This design was run with modified .lib files in place of the original ASAP7 PDK's. Gate delays, capacitances and power were changed (see the excerpt below), so these are not the results of the original ASAP7. The PDK's .lef, .gds and wire RC files are unchanged.

==> src/rtl/cpu_types_pkg.sv <==
// Shared pipeline types: controller FSM states, per-latch freeze/flush pair,
// register index type.
package cpu_types_pkg;

    localparam int unsigned REGBITS_W = 5;

    typedef logic [REGBITS_W-1:0] regbits_t;

    typedef enum logic [1:0] {
        RUN,
        DWAIT,
        HALTED
    } pipe_state_t;

    typedef struct packed {
        logic freeze;
        logic flush;
    } latch_ctrl_t;

    localparam latch_ctrl_t LC_PASS   = '{freeze: 1'b0, flush: 1'b0};
    localparam latch_ctrl_t LC_HOLD   = '{freeze: 1'b1, flush: 1'b0};
    localparam latch_ctrl_t LC_BUBBLE = '{freeze: 1'b0, flush: 1'b1};

endpackage

==> src/rtl/pipe_ctrl_if.sv <==
// Hazard/sequencing bundle between the pipeline datapath and pipe_ctrl.
// master = controller side, slave = datapath side.
interface pipe_ctrl_if #(
    parameter int unsigned CNT_W = 16,
    parameter int unsigned REG_W = 5
) ();

    logic             ihit;
    logic             dhit;
    logic [REG_W-1:0] fd_rs;
    logic [REG_W-1:0] fd_rt;
    logic             dx_dREN;
    logic [REG_W-1:0] dx_wsel;
    logic             xm_dREN;
    logic             xm_dWEN;
    logic             branch_taken;
    logic             jump;
    logic             mw_halt;

    logic             pc_en;
    logic             fd_freeze;
    logic             dx_freeze;
    logic             xm_freeze;
    logic             mw_freeze;
    logic             fd_flush;
    logic             dx_flush;
    logic             xm_flush;
    logic             mw_flush;
    logic             halt_out;
    logic [CNT_W-1:0] stall_cnt;
    logic [CNT_W-1:0] flush_cnt;

    modport master (
        input  ihit, dhit, fd_rs, fd_rt, dx_dREN, dx_wsel,
               xm_dREN, xm_dWEN, branch_taken, jump, mw_halt,
        output pc_en, fd_freeze, dx_freeze, xm_freeze, mw_freeze,
               fd_flush, dx_flush, xm_flush, mw_flush,
               halt_out, stall_cnt, flush_cnt
    );

    modport slave (
        output ihit, dhit, fd_rs, fd_rt, dx_dREN, dx_wsel,
               xm_dREN, xm_dWEN, branch_taken, jump, mw_halt,
        input  pc_en, fd_freeze, dx_freeze, xm_freeze, mw_freeze,
               fd_flush, dx_flush, xm_flush, mw_flush,
               halt_out, stall_cnt, flush_cnt
    );

endinterface

==> src/rtl/pipe_ctrl_hazard_detect.sv <==
// Load-use hazard compare: a load in execute whose destination feeds the
// instruction in decode. Register 0 is never a real dependency.
module hazard_detect #(
    parameter int unsigned REG_W = 5
) (
    input  logic [REG_W-1:0] fd_rs,
    input  logic [REG_W-1:0] fd_rt,
    input  logic             dx_dREN,
    input  logic [REG_W-1:0] dx_wsel,
    output logic             lu_hazard
);

    always_comb begin
        lu_hazard = dx_dREN && (dx_wsel != '0) &&
                    ((dx_wsel == fd_rs) || (dx_wsel == fd_rt));
    end

endmodule

==> src/rtl/pipe_ctrl.sv <==
// Pipeline hazard/sequencing controller: per-latch freeze/flush and PC enable,
// data-memory wait / halt FSM, saturating stall and redirect counters.
module pipe_ctrl
    import cpu_types_pkg::*;
#(
    parameter int unsigned CNT_W = 16,
    parameter int unsigned REG_W = 5
) (
    input  logic         CLK,
    input  logic         RST,
    pipe_ctrl_if.master  bus
);

    localparam logic [CNT_W-1:0] CNT_ONE = {{(CNT_W-1){1'b0}}, 1'b1};

    pipe_state_t      state;
    logic             halt_q;
    logic [CNT_W-1:0] stall_q;
    logic [CNT_W-1:0] flush_q;

    logic        lu_hazard;
    logic        pending;
    logic        halting;
    logic        mem_stall;
    logic        redirect;
    logic        redirect_act;
    logic        pc_en;
    latch_ctrl_t fd_c, dx_c, xm_c, mw_c;

    hazard_detect #(.REG_W(REG_W)) u_hazard (
        .fd_rs     (bus.fd_rs),
        .fd_rt     (bus.fd_rt),
        .dx_dREN   (bus.dx_dREN),
        .dx_wsel   (bus.dx_wsel),
        .lu_hazard (lu_hazard)
    );

    always_comb begin
        pending   = bus.xm_dREN || bus.xm_dWEN;
        halting   = (state == HALTED) || bus.mw_halt;
        // A DWAIT cycle that sees dhit is already the advancing cycle.
        mem_stall = !bus.dhit && ((state == DWAIT) || pending);
        redirect  = bus.branch_taken || bus.jump;
    end

    always_comb begin
        pc_en        = 1'b1;
        fd_c         = LC_PASS;
        dx_c         = LC_PASS;
        xm_c         = LC_PASS;
        mw_c         = LC_PASS;
        redirect_act = 1'b0;
        if (RST) begin
            pc_en = 1'b0;
            fd_c  = LC_BUBBLE;
            dx_c  = LC_BUBBLE;
            xm_c  = LC_BUBBLE;
            mw_c  = LC_BUBBLE;
        end else if (halting) begin
            pc_en = 1'b0;
            fd_c  = LC_HOLD;
            dx_c  = LC_HOLD;
            xm_c  = LC_HOLD;
            mw_c  = LC_HOLD;
        end else if (mem_stall) begin
            pc_en = 1'b0;
            fd_c  = LC_HOLD;
            dx_c  = LC_HOLD;
            xm_c  = LC_HOLD;
            mw_c  = LC_BUBBLE;
        end else if (redirect) begin
            // Redirect squashes the dependent instruction, so it beats load-use
            // and a fetch miss (the missed word is discarded by fd_flush).
            redirect_act = 1'b1;
            fd_c         = LC_BUBBLE;
            dx_c         = LC_BUBBLE;
        end else if (lu_hazard) begin
            pc_en = 1'b0;
            fd_c  = LC_HOLD;
            dx_c  = LC_BUBBLE;
        end else if (!bus.ihit) begin
            pc_en = 1'b0;
            fd_c  = LC_BUBBLE;
        end
    end

    always_ff @(posedge CLK) begin
        if (RST) begin
            state  <= RUN;
            halt_q <= 1'b0;
        end else begin
            halt_q <= halting;
            unique case (state)
                RUN: begin
                    if (bus.mw_halt)
                        state <= HALTED;
                    else if (pending && !bus.dhit)
                        state <= DWAIT;
                end
                DWAIT: begin
                    if (bus.mw_halt)
                        state <= HALTED;
                    else if (bus.dhit)
                        state <= RUN;
                end
                HALTED:  state <= HALTED;
                default: state <= RUN;
            endcase
        end
    end

    always_ff @(posedge CLK) begin
        if (RST) begin
            stall_q <= '0;
            flush_q <= '0;
        end else begin
            if (!pc_en && (state != HALTED) && (stall_q != '1))
                stall_q <= stall_q + CNT_ONE;
            if (redirect_act && (flush_q != '1))
                flush_q <= flush_q + CNT_ONE;
        end
    end

    always_comb begin
        bus.pc_en     = pc_en;
        bus.fd_freeze = fd_c.freeze;
        bus.fd_flush  = fd_c.flush;
        bus.dx_freeze = dx_c.freeze;
        bus.dx_flush  = dx_c.flush;
        bus.xm_freeze = xm_c.freeze;
        bus.xm_flush  = xm_c.flush;
        bus.mw_freeze = mw_c.freeze;
        bus.mw_flush  = mw_c.flush;
        bus.halt_out  = halt_q;
        bus.stall_cnt = stall_q;
        bus.flush_cnt = flush_q;
    end

endmodule

==> src/flat_wrapper.sv <==
// flat-port wrapper written by rule: the top's interface ports become plain ports
module pipe_ctrl_flat import cpu_types_pkg::*;
#(
    parameter int unsigned CNT_W = 16,
    parameter int unsigned REG_W = 5
)
  (CLK, RST, bus_ihit, bus_dhit, bus_fd_rs, bus_fd_rt, bus_dx_dREN, bus_dx_wsel, bus_xm_dREN, bus_xm_dWEN, bus_branch_taken, bus_jump, bus_mw_halt, bus_pc_en, bus_fd_freeze, bus_dx_freeze, bus_xm_freeze, bus_mw_freeze, bus_fd_flush, bus_dx_flush, bus_xm_flush, bus_mw_flush, bus_halt_out, bus_stall_cnt, bus_flush_cnt);
  pipe_ctrl_if #(.CNT_W(CNT_W), .REG_W(REG_W)) bus_i ();
  input  logic CLK;
  input  logic RST;
  input wire logic [$bits(bus_i.ihit)-1:0] bus_ihit;
  input wire logic [$bits(bus_i.dhit)-1:0] bus_dhit;
  input wire logic [$bits(bus_i.fd_rs)-1:0] bus_fd_rs;
  input wire logic [$bits(bus_i.fd_rt)-1:0] bus_fd_rt;
  input wire logic [$bits(bus_i.dx_dREN)-1:0] bus_dx_dREN;
  input wire logic [$bits(bus_i.dx_wsel)-1:0] bus_dx_wsel;
  input wire logic [$bits(bus_i.xm_dREN)-1:0] bus_xm_dREN;
  input wire logic [$bits(bus_i.xm_dWEN)-1:0] bus_xm_dWEN;
  input wire logic [$bits(bus_i.branch_taken)-1:0] bus_branch_taken;
  input wire logic [$bits(bus_i.jump)-1:0] bus_jump;
  input wire logic [$bits(bus_i.mw_halt)-1:0] bus_mw_halt;
  output wire logic [$bits(bus_i.pc_en)-1:0] bus_pc_en;
  output wire logic [$bits(bus_i.fd_freeze)-1:0] bus_fd_freeze;
  output wire logic [$bits(bus_i.dx_freeze)-1:0] bus_dx_freeze;
  output wire logic [$bits(bus_i.xm_freeze)-1:0] bus_xm_freeze;
  output wire logic [$bits(bus_i.mw_freeze)-1:0] bus_mw_freeze;
  output wire logic [$bits(bus_i.fd_flush)-1:0] bus_fd_flush;
  output wire logic [$bits(bus_i.dx_flush)-1:0] bus_dx_flush;
  output wire logic [$bits(bus_i.xm_flush)-1:0] bus_xm_flush;
  output wire logic [$bits(bus_i.mw_flush)-1:0] bus_mw_flush;
  output wire logic [$bits(bus_i.halt_out)-1:0] bus_halt_out;
  output wire logic [$bits(bus_i.stall_cnt)-1:0] bus_stall_cnt;
  output wire logic [$bits(bus_i.flush_cnt)-1:0] bus_flush_cnt;
  assign bus_i.ihit = bus_ihit;
  assign bus_i.dhit = bus_dhit;
  assign bus_i.fd_rs = bus_fd_rs;
  assign bus_i.fd_rt = bus_fd_rt;
  assign bus_i.dx_dREN = bus_dx_dREN;
  assign bus_i.dx_wsel = bus_dx_wsel;
  assign bus_i.xm_dREN = bus_xm_dREN;
  assign bus_i.xm_dWEN = bus_xm_dWEN;
  assign bus_i.branch_taken = bus_branch_taken;
  assign bus_i.jump = bus_jump;
  assign bus_i.mw_halt = bus_mw_halt;
  assign bus_pc_en = bus_i.pc_en;
  assign bus_fd_freeze = bus_i.fd_freeze;
  assign bus_dx_freeze = bus_i.dx_freeze;
  assign bus_xm_freeze = bus_i.xm_freeze;
  assign bus_mw_freeze = bus_i.mw_freeze;
  assign bus_fd_flush = bus_i.fd_flush;
  assign bus_dx_flush = bus_i.dx_flush;
  assign bus_xm_flush = bus_i.xm_flush;
  assign bus_mw_flush = bus_i.mw_flush;
  assign bus_halt_out = bus_i.halt_out;
  assign bus_stall_cnt = bus_i.stall_cnt;
  assign bus_flush_cnt = bus_i.flush_cnt;
  pipe_ctrl #(.CNT_W(CNT_W), .REG_W(REG_W)) u_core (.CLK(CLK), .RST(RST), .bus(bus_i));
endmodule
==> config.mk <==
export PLATFORM = asap7
export DESIGN_NAME = pipe_ctrl_flat
export DESIGN_NICKNAME = d
export VERILOG_FILES = /design/src/rtl/cpu_types_pkg.sv /design/src/rtl/pipe_ctrl_if.sv /design/src/rtl/pipe_ctrl_hazard_detect.sv /design/src/rtl/pipe_ctrl.sv /design/src/flat_wrapper.sv
export SDC_FILE = /design/constraint.sdc
export NUM_CORES = 1
export LEC_CHECK = 0
export ABC_AREA = 0
export BC_NLDM_LIB_FILES = /design/modified/asap7sc7p5t_AO_RVT_FF_nldm_211120.lib /design/modified/asap7sc7p5t_INVBUF_RVT_FF_nldm_220122.lib /design/modified/asap7sc7p5t_OA_RVT_FF_nldm_211120.lib /design/modified/asap7sc7p5t_SIMPLE_RVT_FF_nldm_211120.lib /design/modified/asap7sc7p5t_SEQ_RVT_FF_nldm_220123.lib
export BUFFER_PORTS_ARGS = -buffer_cell BUFx2_ASAP7_75t_R
export CAP_MARGIN = 15
export CORE_UTILIZATION = 50
export CORNER = BC
export CTS_BUF_LIST = BUFx4_ASAP7_75t_R BUFx8_ASAP7_75t_R
export DETAILED_ROUTE_END_ITERATION = 7
export HOLD_SLACK_MARGIN = 3.0
export PLACE_DENSITY = 0.87
export RECOVER_POWER = 50
export SYNTH_ARGS = -nofsm -noshare
export SYNTH_HDL_FRONTEND = slang
export SYNTH_SLANG_ARGS = --single-unit
==> constraint.sdc <==
# times in ps, capacitances in fF
create_clock -name CLK -period 135 [get_ports CLK]
set_input_delay 27 -clock CLK [delete_from_list [all_inputs] [get_ports CLK]]
set_output_delay 27 -clock CLK [all_outputs]
set_load 2 [all_outputs]
==> asap7_excerpts/config.mk <==
# From asap7/config.mk (excerpt)
# A value set with ?= is a default, which the design's own settings replace.
export DONT_USE_CELLS          = *x1p*_ASAP7* *xp*_ASAP7*
export DONT_USE_CELLS          += SDF* ICG*
export IO_PLACER_H             ?= M4
export IO_PLACER_V             ?= M5
export PLACE_DENSITY ?= 0.60
export MIN_ROUTING_LAYER       ?= M2
export MIN_CLK_ROUTING_LAYER   ?= M4
export MAX_ROUTING_LAYER       ?= M7
==> asap7_excerpts/tech.lef <==
# From asap7/lef/asap7_tech_1x_201209.lef (excerpt)
LAYER M2
  TYPE ROUTING ;
  DIRECTION HORIZONTAL ;
  WIDTH 0.018 ;
  PITCH 0.045 0.036 ;
END M2
LAYER M3
  TYPE ROUTING ;
  DIRECTION VERTICAL ;
  PITCH 0.036 ;
  WIDTH 0.018 ;
END M3
LAYER M4
  TYPE ROUTING ;
  DIRECTION HORIZONTAL ;
  PITCH 0.048 ;
  WIDTH 0.024 ;
END M4
LAYER M5
  TYPE ROUTING ;
  DIRECTION VERTICAL ;
  PITCH 0.048 ;
  WIDTH 0.024 ;
END M5
LAYER M6
  TYPE ROUTING ;
  DIRECTION HORIZONTAL ;
  PITCH 0.064 ;
  WIDTH 0.032 ;
END M6
LAYER M7
  TYPE ROUTING ;
  DIRECTION VERTICAL ;
  PITCH 0.064 ;
  WIDTH 0.032 ;
  TYPE ROUTING ;
  DIRECTION VERTICAL ;
END M7
# From asap7/lef/asap7sc7p5t_28_R_1x_220121a.lef (excerpt)
SITE asap7sc7p5t
  CLASS CORE ;
  SIZE 0.054 BY 0.270 ;
END asap7sc7p5t
==> asap7_excerpts/setRC.tcl <==
# From asap7/setRC.tcl (excerpt)
# kohm/um and fF/um, for estimates until the routed wires are extracted.
set_layer_rc -layer M2 -resistance 4.62311E-02 -capacitance 1.84542E-01
set_layer_rc -layer M3 -resistance 3.63251E-02 -capacitance 1.53955E-01
set_layer_rc -layer M4 -resistance 2.03083E-02 -capacitance 1.89434E-01
set_layer_rc -layer M5 -resistance 1.93005E-02 -capacitance 1.71593E-01
set_layer_rc -layer M6 -resistance 1.18619E-02 -capacitance 1.76146E-01
set_layer_rc -layer M7 -resistance 1.25311E-02 -capacitance 1.47030E-01
set_wire_rc -signal -resistance 3.23151E-02 -capacitance 1.73323E-01
set_wire_rc -clock -resistance 5.13971E-02 -capacitance 1.44549E-01
==> asap7_excerpts/modified/cells.lib <==
/* modified .lib (not the original values) */
/* Excerpt of the modified library that the flow read. Cells: for some kinds of gate, the type with
   the most instances after synthesis of run 1. Some cells of the worst setup path after synthesis
   of run 1 are included. Delay tables are given for some arcs of that path, cut to the rows and
   columns near its slews and loads. Further tables are examples, with their first few index points
   only. Units and nominal conditions, the same in each file, are given once. Other cells,
   attributes and tables are omitted. */
/* /design/modified/asap7sc7p5t_AO_RVT_FF_nldm_211120.lib (modified) */
library (asap7sc7p5t_AO_RVT_FF_nldm_211120) {
  delay_model : table_lookup;
  capacitive_load_unit (1,ff);
  leakage_power_unit : "1pW";
  time_unit : "1ps";
  voltage_unit : "1V";
  input_threshold_pct_fall : 50;
  input_threshold_pct_rise : 50;
  nom_voltage : 0.77;
  output_threshold_pct_fall : 50;
  output_threshold_pct_rise : 50;
  slew_lower_threshold_pct_fall : 10;
  slew_lower_threshold_pct_rise : 10;
  slew_upper_threshold_pct_fall : 90;
  slew_upper_threshold_pct_rise : 90;
  lu_table_template (delay_template_7x7_x1) {
    variable_1 : input_net_transition;
    variable_2 : total_output_net_capacitance;
  }
  cell (AO21x1_ASAP7_75t_R) {
    area : 0.08748;
    leakage_power () {
      value : 79.5546;
    }
    pin (Y) {
      direction : output;
      function : "(A1 * A2) + (B)";
      timing () {
        related_pin : "A1";
        timing_sense : positive_unate;
        timing_type : combinational;
        cell_fall (delay_template_7x7_x1) {
          index_1 ("5, 10");
          index_2 ("2.88, 5.76, 11.52");
          values ( \
            "17.1905, 23.0757, 34.4668", \
            "18.4622, 24.3516, 35.7496" \
          );
        }
      }
    }
    pin (A1) {
      direction : input;
      capacitance : 0.564207;
      rise_capacitance : 0.564207;
      fall_capacitance : 0.556553;
    }
    pin (A2) {
      direction : input;
      capacitance : 0.577097;
      rise_capacitance : 0.577097;
      fall_capacitance : 0.576941;
    }
    pin (B) {
      direction : input;
      capacitance : 0.577361;
      rise_capacitance : 0.570404;
      fall_capacitance : 0.577361;
    }
  }
}
/* /design/modified/asap7sc7p5t_INVBUF_RVT_FF_nldm_220122.lib (modified) */
library (asap7sc7p5t_INVBUF_RVT_FF_nldm_211120) {
  lu_table_template (delay_template_7x7_x1) {
    variable_1 : input_net_transition;
    variable_2 : total_output_net_capacitance;
  }
  power_lut_template (power_template_7x7_x1) {
    variable_1 : input_transition_time;
    variable_2 : total_output_net_capacitance;
  }
  cell (BUFx2_ASAP7_75t_R) {
    area : 0.0729;
    leakage_power () {
      value : 119.161;
    }
    pin (Y) {
      direction : output;
      function : "A";
      timing () {
        related_pin : "A";
        timing_sense : positive_unate;
        timing_type : combinational;
        cell_rise (delay_template_7x7_x1) {
          index_1 ("5, 10, 20");
          index_2 ("1.44, 2.88, 5.76, 11.52");
          values ( \
            "7.31481, 8.63311, 10.9707, 15.3939", \
            "8.19375, 9.50868, 11.8477, 16.2701", \
            "9.75139, 11.0581, 13.3912, 17.813" \
          );
        }
      }
      internal_power () {
        related_pin : "A";
        rise_power (power_template_7x7_x1) {
          index_1 ("5, 10");
          index_2 ("1.44, 2.88, 5.76");
          values ( \
            "0.162221, 0.169624, 0.177481", \
            "0.157365, 0.163812, 0.171292" \
          );
        }
      }
    }
    pin (A) {
      direction : input;
      capacitance : 0.41547;
      rise_capacitance : 0.41547;
      fall_capacitance : 0.415228;
    }
  }
  cell (INVx1_ASAP7_75t_R) {
    area : 0.04374;
    leakage_power () {
      value : 22.179;
    }
    pin (Y) {
      direction : output;
      function : "!A";
      internal_power () {
        related_pin : "A";
        rise_power (power_template_7x7_x1) {
          index_1 ("5, 10, 20");
          index_2 ("0.72, 1.44");
          values ( \
            "0.160797, 0.165606", \
            "0.15482, 0.157715", \
            "0.156908, 0.158039" \
          );
        }
      }
    }
    pin (A) {
      direction : input;
      capacitance : 0.690553;
      rise_capacitance : 0.690515;
      fall_capacitance : 0.690553;
    }
  }
  cell (INVx2_ASAP7_75t_R) {
    area : 0.05832;
    pin (Y) {
      direction : output;
      function : "!A";
      timing () {
        related_pin : "A";
        timing_sense : negative_unate;
        timing_type : combinational;
        cell_fall (delay_template_7x7_x1) {
          index_1 ("10, 20");
          index_2 ("1.44, 2.88, 5.76");
          values ( \
            "3.63279, 5.00517, 7.25179", \
            "4.5681, 6.39967, 9.19815" \
          );
        }
      }
    }
    pin (A) {
      direction : input;
      capacitance : 1.33365;
      rise_capacitance : 1.33268;
      fall_capacitance : 1.33365;
    }
  }
}
/* /design/modified/asap7sc7p5t_OA_RVT_FF_nldm_211120.lib (modified) */
library (asap7sc7p5t_OA_RVT_FF_nldm_211120) {
  lu_table_template (delay_template_7x7_x1) {
    variable_1 : input_net_transition;
    variable_2 : total_output_net_capacitance;
  }
  cell (OA21x2_ASAP7_75t_R) {
    area : 0.10206;
    leakage_power () {
      value : 98.2662;
    }
    pin (Y) {
      direction : output;
      function : "(A1 * B) + (A2 * B)";
      timing () {
        related_pin : "A1";
        timing_sense : positive_unate;
        timing_type : combinational;
        cell_rise (delay_template_7x7_x1) {
          index_1 ("5, 10, 20");
          index_2 ("1.44, 2.88");
          values ( \
            "14.0443, 16.3166", \
            "15.3566, 17.6295", \
            "17.8726, 20.1221" \
          );
        }
      }
    }
    pin (A1) {
      direction : input;
      capacitance : 0.420483;
      rise_capacitance : 0.414882;
      fall_capacitance : 0.420483;
    }
    pin (A2) {
      direction : input;
      capacitance : 0.440973;
      rise_capacitance : 0.440973;
      fall_capacitance : 0.440926;
    }
    pin (B) {
      direction : input;
      capacitance : 0.432698;
      rise_capacitance : 0.432698;
      fall_capacitance : 0.427891;
    }
  }
}
/* /design/modified/asap7sc7p5t_SIMPLE_RVT_FF_nldm_211120.lib (modified) */
library (asap7sc7p5t_SIMPLE_RVT_FF_nldm_250407) {
  lu_table_template (delay_template_7x7) {
    variable_1 : input_net_transition;
    variable_2 : total_output_net_capacitance;
  }
  cell (AND3x1_ASAP7_75t_R) {
    area : 0.08748;
    cell_leakage_power : 73.5098;
    leakage_power () {
      value : 73.5098;
    }
    pin (Y) {
      direction : output;
      function : "(A * B * C)";
      timing () {
        related_pin : "B";
        timing_sense : positive_unate;
        timing_type : combinational;
        cell_rise (delay_template_7x7) {
          index_1 ("20, 40, 80");
          index_2 ("0.72, 1.44");
          values ( \
            "16.055, 18.1964", \
            "18.2692, 20.4683", \
            "21.5107, 23.7534" \
          );
        }
      }
    }
    pin (A) {
      direction : input;
      capacitance : 0.594523;
      rise_capacitance : 0.593704;
      fall_capacitance : 0.594523;
    }
    pin (B) {
      direction : input;
      capacitance : 0.557327;
      rise_capacitance : 0.557327;
      fall_capacitance : 0.547161;
    }
    pin (C) {
      direction : input;
      capacitance : 0.587329;
      rise_capacitance : 0.587329;
      fall_capacitance : 0.576465;
    }
  }
  cell (NAND2x1_ASAP7_75t_R) {
    area : 0.08748;
    cell_leakage_power : 62.0694;
    leakage_power () {
      value : 62.0694;
    }
    pin (Y) {
      direction : output;
      function : "(!A) + (!B)";
      timing () {
        related_pin : "A";
        timing_sense : negative_unate;
        timing_type : combinational;
        cell_rise (delay_template_7x7) {
          index_1 ("5, 10, 20");
          index_2 ("0.72, 1.44, 2.88");
          values ( \
            "4.42032, 5.5616, 7.7801", \
            "5.35457, 6.50267, 8.73628", \
            "7.00775, 8.37381, 10.6955" \
          );
        }
      }
    }
    pin (A) {
      direction : input;
      capacitance : 1.02503;
      rise_capacitance : 1.02503;
      fall_capacitance : 0.993044;
    }
    pin (B) {
      direction : input;
      capacitance : 1.02652;
      rise_capacitance : 1.02499;
      fall_capacitance : 1.02652;
    }
  }
  cell (NOR2x1_ASAP7_75t_R) {
    area : 0.08748;
    cell_leakage_power : 45.8729;
    leakage_power () {
      value : 45.8729;
    }
    pin (Y) {
      direction : output;
      function : "(!A * !B)";
      timing () {
        related_pin : "A";
        timing_sense : negative_unate;
        timing_type : combinational;
        cell_rise (delay_template_7x7) {
          index_1 ("5, 10");
          index_2 ("0.72, 1.44, 2.88");
          values ( \
            "3.77544, 4.82658, 6.88248", \
            "4.45359, 5.53828, 7.60447" \
          );
        }
      }
    }
    pin (A) {
      direction : input;
      capacitance : 0.958707;
      rise_capacitance : 0.92642;
      fall_capacitance : 0.958707;
    }
    pin (B) {
      direction : input;
      capacitance : 0.971687;
      rise_capacitance : 0.971687;
      fall_capacitance : 0.969962;
    }
  }
  cell (OR3x1_ASAP7_75t_R) {
    area : 0.08748;
    cell_leakage_power : 72.0786;
    leakage_power () {
      value : 72.0786;
    }
    pin (Y) {
      direction : output;
      function : "(A) + (B) + (C)";
      timing () {
        related_pin : "A";
        timing_sense : positive_unate;
        timing_type : combinational;
        cell_rise (delay_template_7x7) {
          index_1 ("5, 10, 20");
          index_2 ("0.72, 1.44");
          values ( \
            "5.09262, 6.15371", \
            "5.81002, 6.87245", \
            "6.78994, 7.86767" \
          );
        }
      }
    }
    pin (A) {
      direction : input;
      capacitance : 0.581789;
      rise_capacitance : 0.581789;
      fall_capacitance : 0.580696;
    }
    pin (B) {
      direction : input;
      capacitance : 0.545736;
      rise_capacitance : 0.535299;
      fall_capacitance : 0.545736;
    }
    pin (C) {
      direction : input;
      capacitance : 0.575179;
      rise_capacitance : 0.563515;
      fall_capacitance : 0.575179;
    }
  }
  cell (XOR2x2_ASAP7_75t_R) {
    area : 0.16038;
    cell_leakage_power : 151.411;
    leakage_power () {
      value : 151.411;
    }
    pin (Y) {
      direction : output;
      function : "(A * !B) + (!A * B)";
      timing () {
        related_pin : "A";
        timing_sense : non_unate;
        timing_type : combinational;
        cell_rise (delay_template_7x7) {
          index_1 ("5, 10");
          index_2 ("1.44, 2.88");
          values ( \
            "17.6032, 19.5733", \
            "18.7214, 20.6946" \
          );
        }
      }
    }
    pin (A) {
      direction : input;
      capacitance : 0.707036;
      rise_capacitance : 0.65229;
      fall_capacitance : 0.707036;
    }
    pin (B) {
      direction : input;
      capacitance : 0.768035;
      rise_capacitance : 0.768035;
      fall_capacitance : 0.763392;
    }
  }
}
/* /design/modified/asap7sc7p5t_SEQ_RVT_FF_nldm_220123.lib (modified) */
library (asap7sc7p5t_SEQ_RVT_FF_nldm_220123) {
  lu_table_template (delay_template_7x7) {
    variable_1 : input_net_transition;
    variable_2 : total_output_net_capacitance;
  }
  power_lut_template (passive_power_template_7x1) {
    variable_1 : input_transition_time;
  }
  cell (DFFHQNx1_ASAP7_75t_R) {
    area : 0.2916;
    leakage_power () {
      value : 110.01;
    }
    pin (QN) {
      direction : output;
      function : "IQN";
      timing () {
        related_pin : "CLK";
        timing_sense : non_unate;
        timing_type : rising_edge;
        cell_rise (delay_template_7x7) {
          index_1 ("5, 10");
          index_2 ("1.44, 2.88, 5.76");
          values ( \
            "30.0398, 34.4516, 41.8361", \
            "31.2816, 35.6985, 43.0995" \
          );
        }
      }
    }
    pin (CLK) {
      direction : input;
      capacitance : 0.51679;
      rise_capacitance : 0.512275;
      fall_capacitance : 0.51679;
      internal_power () {
        when : "(!D * !QN)";
        fall_power (passive_power_template_7x1) {
          index_1 ("5, 10");
          values ( \
            "0.751836, 0.745767" \
          );
        }
      }
    }
    pin (D) {
      direction : input;
      capacitance : 0.615136;
      rise_capacitance : 0.615136;
      fall_capacitance : 0.613063;
    }
    ff (IQN,IQNN) {
      clocked_on : "CLK";
      next_state : "!D";
    }
  }
}
Results with the modified .lib:
* After elaboration in Yosys (flattened, before gate mapping)
Cells that the tools add are included.
** Cells by class
- $add $sub $neg :: 2
- $mul :: 0
- Divide/modulo/power cells :: 0
- $lt $le $gt $ge :: 0
- Eq/ne operators :: 9
- Shift operators :: 0
- Mux-type cells :: 32
- Bitwise logic cells :: 0
- Reduce and logical (&&, ||, !) cells :: 17
** Operator list (count)
- $mux W2 :: 18
- $add A16 B1 Y16 const B :: 2
- $ne A16 B16 Y1 const B :: 2
- $mux W1 :: 13
- $eq A5 B5 Y1 :: 2
- $logic_and A1 B1 Y1 :: 7
- $pmux W2 S3 :: 1
- $logic_or A1 B1 Y1 :: 5
- $reduce_bool A5 Y1 :: 1
- $ne A3 B2 Y1 const B :: 1
- $ne A3 B3 Y1 const B :: 1
- $eq A2 B1 Y1 const B :: 1
- $eq A2 B2 Y1 const B :: 1
- $logic_not A1 Y1 :: 2
- $logic_not A2 Y1 :: 1
- $ne A2 B2 Y1 const B :: 1
- $reduce_and A2 Y1 :: 1
** Storage, ports and cells
- Register bits :: 35
- Latch bits :: 0
- Bits in writable memories :: 0
- Memory bits (read-only) :: 0
- Input port bits :: 25
- Output and inout bits :: 42
- Word-level logic and storage cells :: 64
- Memories kept :: 0

* Logic depth before layout (Yosys ltp)
Gate-level depths: netlist of run 1.
- Depth in word-level cells :: 11
- Depth in mapped cells :: 9
- Mapped depth without buffers :: 6

* Hierarchy
A second synthesis of run 1 with hierarchy kept.
** Second synthesis, totals
- Cells, all modules :: 239
- Area, all modules :: 29.437 um2
** By module, submodules not included
- pipe_ctrl :: times used 1, cells each 224, area each 27.177 um2
- hazard_detect :: times used 1, cells each 15, area each 2.260 um2

* Worst setup path before layout of run 1
No wires, ideal clock.
- Path kind :: reg2reg
- From :: register u_core.state[1]
- To :: register u_core.flush_q[2], in the netlist u_core.bus.flush_cnt[2]
- Library setup time :: 11.9 ps
- Arrival time :: 136.2 ps
- Required time :: 123.1 ps
- Setup slack :: -13.1 ps
- Cell stages (with the launch flop) :: 9
- Cells stage by stage :: DFFHQNx1 INVx2 AO21x1 AOI211x1 AND3x1 BUFx2 AND3x1 OA21x2 BUFx2
** Between the ends
- Word-level cells in the longest chain between the ends :: 7
- Elaborated cells between the ends (all ways) :: 9
- Classes of those cells :: eq/ne: 2; mux: 3; reduce/logical: 4
** RTL lines
- from (decl) :: line pipe_ctrl.sv:16 : pipe_state_t state;
- from (signal assigned) :: line pipe_ctrl.sv:89 : state <= RUN;
- from (signal assigned) :: line pipe_ctrl.sv:96 : state <= HALTED;
- from (signal assigned) :: line pipe_ctrl.sv:98 : state <= DWAIT;
- $eq A2 B1 Y1 :: line pipe_ctrl.sv:42 : mem_stall = !bus.dhit && ((state == DWAIT) || pending);
- $logic_or A1 B1 Y1 :: line pipe_ctrl.sv:42
- $logic_and A1 B1 Y1 :: line pipe_ctrl.sv:42
- $mux W1 :: line pipe_ctrl.sv:65 : end else if (mem_stall) begin
- $mux W1 * :: line pipe_ctrl.sv:59 : end else if (halting) begin
- $mux W1 * :: line pipe_ctrl.sv:53 : if (RST) begin
- $logic_and A1 B1 Y1 * :: line pipe_ctrl.sv:119 : if (redirect_act && (flush_q != '1))
- to (signal assigned) :: line pipe_ctrl.sv:120 : flush_q <= flush_q + CNT_ONE;
- to (decl) :: line pipe_ctrl.sv:19 : logic [CNT_W-1:0] flush_q;
Mark *: on every way between the ends. The rest lies on a longest branch, timed or not.
A chain may end at the register's enable or synchronous reset.

* Worst setup path in the final report of run 1
- From :: register u_core.state[1]
- To :: output port bus_fd_flush
** Between the ends
- Word-level cells in the longest chain between the ends :: 6
- Elaborated cells between the ends (all ways) :: 8
- Classes of those cells :: eq/ne: 2; mux: 3; reduce/logical: 3
** RTL lines
- $eq A2 B1 Y1 :: line pipe_ctrl.sv:42
- $logic_or A1 B1 Y1 :: line pipe_ctrl.sv:42
- $logic_and A1 B1 Y1 :: line pipe_ctrl.sv:42
- $mux W2 :: line pipe_ctrl.sv:65
- $mux W2 * :: line pipe_ctrl.sv:59
- $mux W2 * :: line pipe_ctrl.sv:53
- to (decl) :: line flat_wrapper.sv:27 : output wire logic [$bits(bus_i.fd_flush)-1:0] bus_fd_flush;
Marked as above.

* Use of the excerpt's cells after synthesis of run 1
** Instances and area
- INVx1 :: count 41, area 1.793 um2
- DFFHQNx1 :: count 35, area 10.206 um2
- BUFx2 :: count 25, area 1.822 um2
- AND3x1 :: count 17, area 1.487 um2
- OR3x1 :: count 15, area 1.312 um2
- OA21x2 :: count 14, area 1.429 um2
- NOR2x1 :: count 11, area 0.962 um2
- XOR2x2 :: count 10, area 1.604 um2
- AO21x1 :: count 10, area 0.875 um2
- NAND2x1 :: count 3, area 0.262 um2
- INVx2 :: count 1, area 0.058 um2
- types not in the excerpt (20) :: count 90, area 11.314 um2
- total :: count 272, area 33.126 um2

* Worst setup path after synthesis of run 1, arc by arc
No wires, ideal clock.
** Launch
- Path kind :: reg2reg
- Launch clock arrival :: 0.0 ps
** Arc by arc
- DFFHQNx1 :: pins CLK -> QN, edge in and out rise -> rise, input transition 0.0 ps, output load 1.90 fF, arc delay 30.2 ps
- INVx2 :: pins A -> Y, edge in and out rise -> fall, input transition 16.3 ps, output load 3.86 fF, arc delay 6.8 ps
- AO21x1 :: pins A1 -> Y, edge in and out fall -> fall, input transition 8.5 ps, output load 3.18 fF, arc delay 18.7 ps
- AOI211x1 :: pins B -> Y, edge in and out fall -> rise, input transition 15.9 ps, output load 3.20 fF, arc delay 18.2 ps
- AND3x1 :: pins B -> Y, edge in and out rise -> rise, input transition 29.6 ps, output load 0.42 fF, arc delay 16.2 ps
- BUFx2 :: pins A -> Y, edge in and out rise -> rise, input transition 6.4 ps, output load 7.62 fF, arc delay 12.6 ps
- AND3x1 :: pins C -> Y, edge in and out rise -> rise, input transition 14.5 ps, output load 0.41 fF, arc delay 14.1 ps
- OA21x2 :: pins A1 -> Y, edge in and out rise -> rise, input transition 6.3 ps, output load 0.42 fF, arc delay 12.8 ps
- BUFx2 :: pins A -> Y, edge in and out rise -> rise, input transition 5.1 ps, output load 0.62 fF, arc delay 6.6 ps
** At the end point
- Arrival time :: 136.2 ps
- Required time :: 123.1 ps
- Setup slack :: -13.1 ps

Results with the modified .lib:
==> impl_metrics.toml, run 1 <==
[run_status]
outcome = "complete, but fails checks"
violations = "setup timing"

[finish]
final_nets = 415
fin_area_um2 = 46.9
antenna_cells = 0
fin_cells = 449
regArea_um2 = 10.2
drive_above_1_share_pct = 56.8
fillCellCount = 274
final_core_util_pct = 73.9
multi_input_area_um2 = 18.8
syn2layout_area_growth_pct = 41.5

[worst_setup_path]
crit_type = "flip-flop to primary output"
start_kind = "flip-flop"
cp.arrival_ps = 130
critPathRequiredTime_ps = 108
crit_path_end_kind = "primary output"
timing.rr.start = "u_core.state[1]"
cp-startpoint = "u_core.state[1]"
critPathMaxFanout = 3

[routing]
drt_iter0_markers = 33
m4_length_um = 101
drt_wl_total_um = 812
route.m3.wl_um = 410
antenna_left = 0
drc = 0
wl_m2_um = 277
routed.top_layer = "M5"
vias = 2817
firstDrtPassIters = 5
wl_per_cell_um = 1.81
vias_per_cell = 6.27

[timing]
max_freq_ghz = 6.38
hold_viol = 0
tightest_slew_ps = 20.6
min_period_ps = 157
hold_slack_ps = 8.71
drv_slew = 0
rsz0062_at_grt = "yes"
fin_skew_ps = 1.74
max_slew_margin_pct = 93.6
layout_setup_ws_ps = -21.7
fin_crit_sh_pct = 116
finalSetupViolations = 36

[placed_design]
hpwl_um = 576
post-place-ws_ps = -11.6
placed_area_um2 = 41.9
dp.cells = 419
numPortBuffers = 66
place_congestion = 0.584

[global_routing]
grt_max_degree = 18
grt_pass1_wl_um = 1200
grt_remaining_overflow = 0
track_usage_pct = 9.21
grt_pass1_vias = 2772

[logic_synthesis]
ys_warn_count = 1
synth_area_um2 = 33.1
syn-num-nets = 297
synth_top_area_share_pct = 30.8
async_flop_share_pct = 0
synth_area_per_cell_um2 = 0.122
synth.distinct_cells = 31
ys_ff_latch = 35
yosys.area.top_type = "DFFHQNx1"
synthFlopType = "DFFHQNx1"
syn_inst = 272
synth.most_common_cell = "INVx1"
ys_top_cells_by_area = "DFFHQNx1, BUFx2, INVx1, XOR2x2, AND3x1"
synth_commonest_cells = "INVx1, DFFHQNx1, BUFx2"
ys_seq_area_share_pct = 30.8

[floorplan]
die_w_um = 10.1
start_util_pct = 52.2
die_area_um2 = 103
rows = 29
dieHeight_um = 10.1
ioPinCount = 67
core_um2 = 63.4

[hold_path]
min_path_type = "input pin to flip-flop"
hold_start = "bus_dhit"

[clock_tree]
cts_buffers = 5
clk_pin_slew_ps = 10
cts_tree = "built"
cts_buffer_depth = 2
clock-root-buffer = "BUFx4"
clk_latency_ps = 23
cts_num_sinks = 35
htree_levels = 2

[run]
max_cap_viol_count = 0

[pwr]
power.density_nw_per_um2 = 17900
p_leak_nw = 38.9
ir_worst_vdd_uv = 4960
[critical path, cell delays in order, from the launching register on]
cell and delay (ps):
DFFHQNx1 33, INVx2 5, AO21x2 15, BUFx3 7, OA21x2 15, AO21x2 16, AOI21x1 7, BUFx3 8
[routing by layer]
metal  vias up  track usage, %
M2        1449            17.7
M7           -               0
M6           0               0
M3         206            19.3
M1        1136               -
M5           0            3.00
M4          26            4.79
[what timing repair did]
| action | 4_1_cts | 5_1_grt |
|---|---|---|
| pin swaps | 19 | 24 |
| endpoints found under the setup margin | 11 | 40 |
| setup buffers | 14 | 10 |
| gates cloned | 0 | 1 |
| hold buffers | 0 | 0 |
| resized for setup | 26 | 31 |
[power by group]
| part | switching [mW] | internal (mW) | leakage (nW) | total, mW |
|---|---|---|---|---|
| clock | 0.135 | 0.0819 | 0.670 | 0.217 |
| sequential | 0.00334 | 0.414 | 4.20 | 0.417 |
| combinational | 0.0853 | 0.118 | 34.0 | 0.203 |
[path summary, 6_finish.rpt]
path | to | slack [ps] | cells after the start
max | bus_fd_flush | -22 | 7
min | u_core.state[0] | 9 | 3
max reg2reg | u_core.bus.stall_cnt[4] | -12 | 10
min reg2reg | u_core.bus.flush_cnt[15] | 32 | 1
[cell usage in the layout, fill, tap and decap left out]
cell type / count
OR5x1: 5
BUFx4: 6
OA211x2: 8
AND3x4: 2
NAND2x1: 3
OR3x1: 15
AND2x2: 8
BUFx3: 58
AO32x1: 1
DFFHQNx1: 35
OR4x1: 11
BUFx2: 58
NOR2x1: 11
AOI211x1: 4
AND2x4: 5
AND5x2: 1
OR2x2: 5
OAI21x1: 8
AO31x2: 4
AO211x2: 1
OA21x2: 14
XNOR2x2: 4
AND4x1: 1
OA31x2: 3
XOR2x2: 10
AOI21x1: 9
NAND3x1: 1
BUFx6f: 29
AO21x2: 2
NOR3x1: 2
AO21x1: 8
AND3x1: 15
INVx1: 40
INVx2: 4
[cells by family (layout without fill, tap and decap cells)]
logic type,after synthesis,count (layout),synth area share (%)
compound gates,62,62,23.7
buf+inv,76,195,14.3
xor+xnor,14,14,6.78
flops,35,35,30.8
simple gates,85,85,24.3
[state kept, by name (all words and copies together) (netlist names)]
name	count
u_core.state	2
u_core.bus.stall_cnt	16
u_core.bus.halt_out	1
u_core.bus.flush_cnt	16
[final cells by class]
type,instances,share of cell area (%)
Inverter,42,3.98
Timing Repair Buffer,145,28.9
Tap cell,58,3.61
Multi-Input combinational cell,161,40.2
Clock inverter,2,0.249
Clock buffer,6,1.31
Sequential cell,35,21.8
[per-stage QoR]
step                power [mW]  TNS, ps
floorplan                0.535     -123
finish                   0.837     -283
detailed placement       0.583     -153
global route             0.855     -416
global placement         0.581     -121
CTS                      0.814     -184
Power figures use the tool's default switching activity.
==> run 2: changes to the inputs <==
Settings changed: CORE_UTILIZATION 50 to 49, PLACE_DENSITY 0.87 to 0.86, SYNTH_HIERARCHICAL set to 1, SYNTH_MINIMUM_KEEP_SIZE set to 0.
Results with the modified .lib:
==> impl_metrics.toml, run 2 <==
[run_status]
outcome = "complete, but fails checks"
violations = "setup timing"

[logic_synthesis]
synth_area_per_cell_um2 = 0.123
ys_ff_latch = 35
ys_top_cells_by_area = "DFFHQNx1, XNOR2x2, INVx1, OR4x1, AND3x1"
ys_seq_area_share_pct = 34.7
yosys.area.top_type = "DFFHQNx1"
synth.most_common_cell = "INVx1"
synth_comb_area_leader = "simple AND/OR/NAND/NOR gates"
syn-num-nets = 264
async_flop_share_pct = 0
synth_commonest_cells = "INVx1, DFFHQNx1, XNOR2x2"
ys_warn_count = 34
synth_top_area_share_pct = 34.7
synthFlopType = "DFFHQNx1"
synth.distinct_cells = 26
synth_fa_ha_area_share_pct = 0
syn_inst = 239
synth-simple-area-share_pct = 31.0
synth_compound_area_share_pct = 12.6
synth_area_um2 = 29.4
synth_xor_area_share_pct = 11.0

[routing]
firstDrtPassIters = 2
drt_iter0_markers = 32
vias_per_cell = 6.12
drc = 0
drt_wl_total_um = 615
vias = 2491
antenna_left = 0
wl_per_cell_um = 1.51

[worst_setup_path]
timing.rr.start = "u_core/state[1]"
critPathRequiredTime_ps = 154
crit_path_end_kind = "flip-flop"
critPathMaxFanout = 6
cp-startpoint = "bus_dx_wsel[2]"
start_kind = "input pin"
crit_type = "input pin to flip-flop"
cp.arrival_ps = 182

[clock_tree]
cts_buffers = 5
clock-root-buffer = "BUFx4"
cts_hold_buffers = 0
cts_num_sinks = 35
clk_pin_slew_ps = 9
cts_buffer_depth = 2
clk_latency_ps = 22
htree_levels = 2
cts_tree = "built"

[hold_path]
min_path_type = "input pin to flip-flop"
hold_start = "bus_xm_dWEN"

[finish]
final_nets = 376
drive_above_1_share_pct = 50.7
final_common_cell = "BUFx2"
fin_area_um2 = 40.8
final_cell_mix = "BUFx2, BUFx3, INVx1, DFFHQNx1, XNOR2x2"
final_core_util_pct = 69.8
antenna_cells = 0
syn2layout_area_growth_pct = 38.5
fillCellCount = 331
fin_cells = 407
regArea_um2 = 10.2
multi_input_area_um2 = 16.2

[global_routing]
track_usage_pct = 7.98
grt_remaining_overflow = 0
grt_max_degree = 29
grt_pass1_vias = 2441
grt_pass1_wl_um = 1010

[timing]
tightest_slew_ps = 34.7
min_period_ps = 163
setup_tns_ps = -452
fin_skew_ps = 1.50
drv_slew = 0
layout_setup_ws_ps = -28.0
hold_slack_ps = 11.6
fin_crit_sh_pct = 121
finalSetupViolations = 24
hold_viol = 0
max_freq_ghz = 6.14
rsz0062_at_grt = "yes"
max_slew_margin_pct = 89.1

[floorplan]
rows = 28
core_um2 = 58.4
dieHeight_um = 9.75
ioPinCount = 67
die_w_um = 9.75
start_util_pct = 50.4
die_area_um2 = 95.1

[pwr]
ir_worst_vdd_uv = 5730
power.density_nw_per_um2 = 18200
finalPower_mw = 0.742
p_leak_nw = 31.9

[placed_design]
numPortBuffers = 66
hpwl_um = 486
post-place-ws_ps = -58.1
placed_area_um2 = 39.2
place_congestion = 0.531
dp.cells = 395

[run]
max_cap_viol_count = 0
[run 2: worst max-delay path, cell delays in order]
cell	delay [ps]
BUFx12f	6
XNOR2x2	14
AND5x1	23
OA211x2	20
INVx3	3
AO21x1	12
OA211x2	24
OR5x1	21
OR3x1	12
OA211x2	19
[run 2: report_power, final]
part           internal [mW]  switching [mW]
logic                 0.0710          0.0585
registers              0.413         0.00248
clock network         0.0694           0.127
total                  0.553           0.188
[run 2: cell type report]
class,count,share of cell area [%]
multi-input combinational,147,39.6
timing repair buffer,122,25.4
sequential,35,25.0
inverter,40,4.36
tap,56,4.01
clock buffer,5,1.25
clock inverter,2,0.286
[run 2: timing repair]
item,CTS,global route
pin swaps,17,6
gates resized for setup,25,10
setup buffers,4,3
endpoints found under the setup margin,22,23
[run 2: logic make-up after synthesis]
group,after synthesis
and+or+nand+nor,95
buffers and inverters,57
DFF,35
AOI/OAI and AO/OA,32
xor gates and xnor gates,20
[run 2: final timing paths]
check / slack [ps] / depth (start not counted) / to
max: -28 / 10 / u_core/bus.stall_cnt[14]
min reg2reg: 30 / 1 / u_core/bus.flush_cnt[15]
min: 12 / 3 / u_core/state[0]
max reg2reg: -2 / 8 / u_core/bus.flush_cnt[3]
[run 2: metal layers]
metal | GRT usage [%] | part of all wire (%) | routed length (um)
M2 | 15.5 | 36 | 220
M3 | 16.7 | 50 | 307
M4 | 3.54 | 9.6 | 59
M5 | 2.99 | 4.6 | 28
M6 | 0 | 0 | 0
M7 | 0 | 0 | 0
==> run 3: changes to the inputs <==
Settings changed: CELL_PAD_IN_SITES_DETAIL_PLACEMENT set to 0, CELL_PAD_IN_SITES_GLOBAL_PLACEMENT set to 1, CORE_UTILIZATION 49 to 37.
Results with the modified .lib:
==> impl_metrics.toml, run 3 (synthesized netlist as in run 2, its figures left out) <==
[hold_path]
min_path_type = "input pin to flip-flop"

[clock_tree]
cts_tree = "built"
htree_levels = 2
clk_pin_slew_ps = 9
cts_num_sinks = 35
clk_latency_ps = 22
cts_hold_buffers = 0
cts_buffers = 5
cts_buffer_depth = 2
clock-root-buffer = "BUFx4"

[timing]
layout_setup_ws_ps = -31.8
rsz0062_at_grt = "yes"
max_freq_ghz = 6.00
fin_crit_sh_pct = 124
fin_skew_ps = 1.44
setup_tns_ps = -486
min_period_ps = 167
drv_slew = 0
max_slew_margin_pct = 89.8
hold_viol = 0
finalSetupViolations = 22
tightest_slew_ps = 32.7
hold_slack_ps = 12.8

[worst_setup_path]
crit_path_end_kind = "flip-flop"
cp.depth = 10
critPathMaxStageDelay_ps = 27
start_kind = "input pin"
r2r_end = "u_core/bus.stall_cnt[14]"
r2r_slack_ps = 2
cp-startpoint = "bus_dx_wsel[2]"
critPathTopFamily = "compound AO/OA/AOI/OAI gates"
crit_path_top_delay_cell = "OA211x2"
critPathRequiredTime_ps = 153
reg2reg_depth = 7
critPathMaxFanout = 6
critical_path_buf_inv_count = 2
crit_end = "u_core/bus.stall_cnt[14]"
crit_top_cell = "OA211x2"
cp.arrival_ps = 185
path_cells = "BUFx12f -> XNOR2x2 -> AND5x1 -> OA211x2 -> INVx3 -> AO21x1 -> OA211x2 -> OR5x1 -> OR3x1 -> OA211x2"
timing.rr.start = "u_core/state[1]"
crit_type = "input pin to flip-flop"

[placed_design]
hpwl_um = 480
place_congestion = 0.514
numPortBuffers = 66
post-place-ws_ps = -59.2

[routing]
antenna_left = 0
wl_per_cell_um = 1.48
drc = 0
firstDrtPassIters = 3
drt_wl_total_um = 613
vias_per_cell = 5.77
vias = 2393
drt_iter0_markers = 33

[pwr]
p_int_mw = 0.553
power.density_nw_per_um2 = 18000
power_frac_seq_pct = 56.1
swShare_pct = 25.3
ir_worst_vdd_uv = 5790
p_sw_mw = 0.187
clockPowerShare_pct = 26.6
p_leak_nw = 32.3
pwr-share-comb_pct = 17.4
finalPower_mw = 0.741

[floorplan]
ioPinCount = 67
dieHeight_um = 10.9
rows = 32
die_w_um = 10.9
start_util_pct = 38.5
die_area_um2 = 119
core_um2 = 76.5

[finish]
final_nets = 376
antenna_cells = 0
final_common_cell = "BUFx2"
syn2layout_area_growth_pct = 40.0
final_cell_mix = "BUFx2, BUFx3, INVx1, DFFHQNx1, XNOR2x2"
drive_above_1_share_pct = 50.7

[global_routing]
grt_max_degree = 29
grt_pass1_vias = 2473
grt_remaining_overflow = 0
track_usage_pct = 6.42
grt_pass1_wl_um = 1020

[run_status]
outcome = "complete, but fails checks"
violations = "setup timing"

[run]
max_cap_viol_count = 0
run 3: repair_timing:
action / CTS / global route
hold endpoints to repair: 0 / 0
gates resized for setup: 23 / 14
cloned: 0 / 1
pin swaps: 17 / 15
endpoints found under the setup margin: 22 / 26
setup buffers: 7 / 4
run 3: power groups by stage:
stage / combinational [mW] / sequential, mW / clock (mW)
after floorplan: 0.0762 / 0.428 / 0
after global placement: 0.118 / 0.426 / 0
after detailed placement: 0.118 / 0.426 / 0
after CTS: 0.127 / 0.416 / 0.201
after global routing: 0.135 / 0.415 / 0.209
final: 0.129 / 0.415 / 0.197
run 3: routing by layer:
layer	track usage, %	routed length (um)	vias up
M1	-	-	1016
M2	12.8	231	1226
M3	12.9	296	116
M4	2.98	54	35
M5	2.64	30	0
M6	0	0	0
M7	0	0	-
run 3: worst min path at each step:
| stage | cells past startpoint | start | slack, ps | to |
|---|---|---|---|---|
| 2_1_floorplan | 1 | u_core/bus.flush_cnt[15] | 28 | u_core/bus.flush_cnt[15] |
| 3_3_place_gp | 1 | u_core/bus.flush_cnt[15] | 30 | u_core/bus.flush_cnt[15] |
| 3_5_place_dp | 1 | u_core/bus.flush_cnt[15] | 29 | u_core/bus.flush_cnt[15] |
| 4_1_cts | 3 | bus_dhit | 12 | u_core/state[0] |
| 5_1_grt | 3 | bus_mw_halt | 12 | u_core/state[0] |
| 6_report | 3 | bus_mw_halt | 13 | u_core/state[0] |
run 3: worst register-to-register path, delay by kind of cell, from the launching register on:
family,cells,stage delay (ps)
compound gates,3,55
flops,1,30
buf+inv,2,12
simple gates,2,34
run 3: cell type report:
type | instances | area (um2)
multi-input combinational | 147 | 16.2
clock inverter | 2 | 0.117
sequential | 35 | 10.2
fill | 435 | 35.3
tap | 64 | 1.87
timing repair buffer | 122 | 10.5
clock buffer | 5 | 0.510
inverter | 40 | 1.78
run 3: stage by stage:
step                util (%)  cells  area [um2]
finish                  53.8    415        41.2
global route            53.8    415        41.2
CTS                     53.3    412        40.8
detailed placement      51.0    399        39.0
global placement        51.0    399        39.0
floorplan                  -    239        29.6
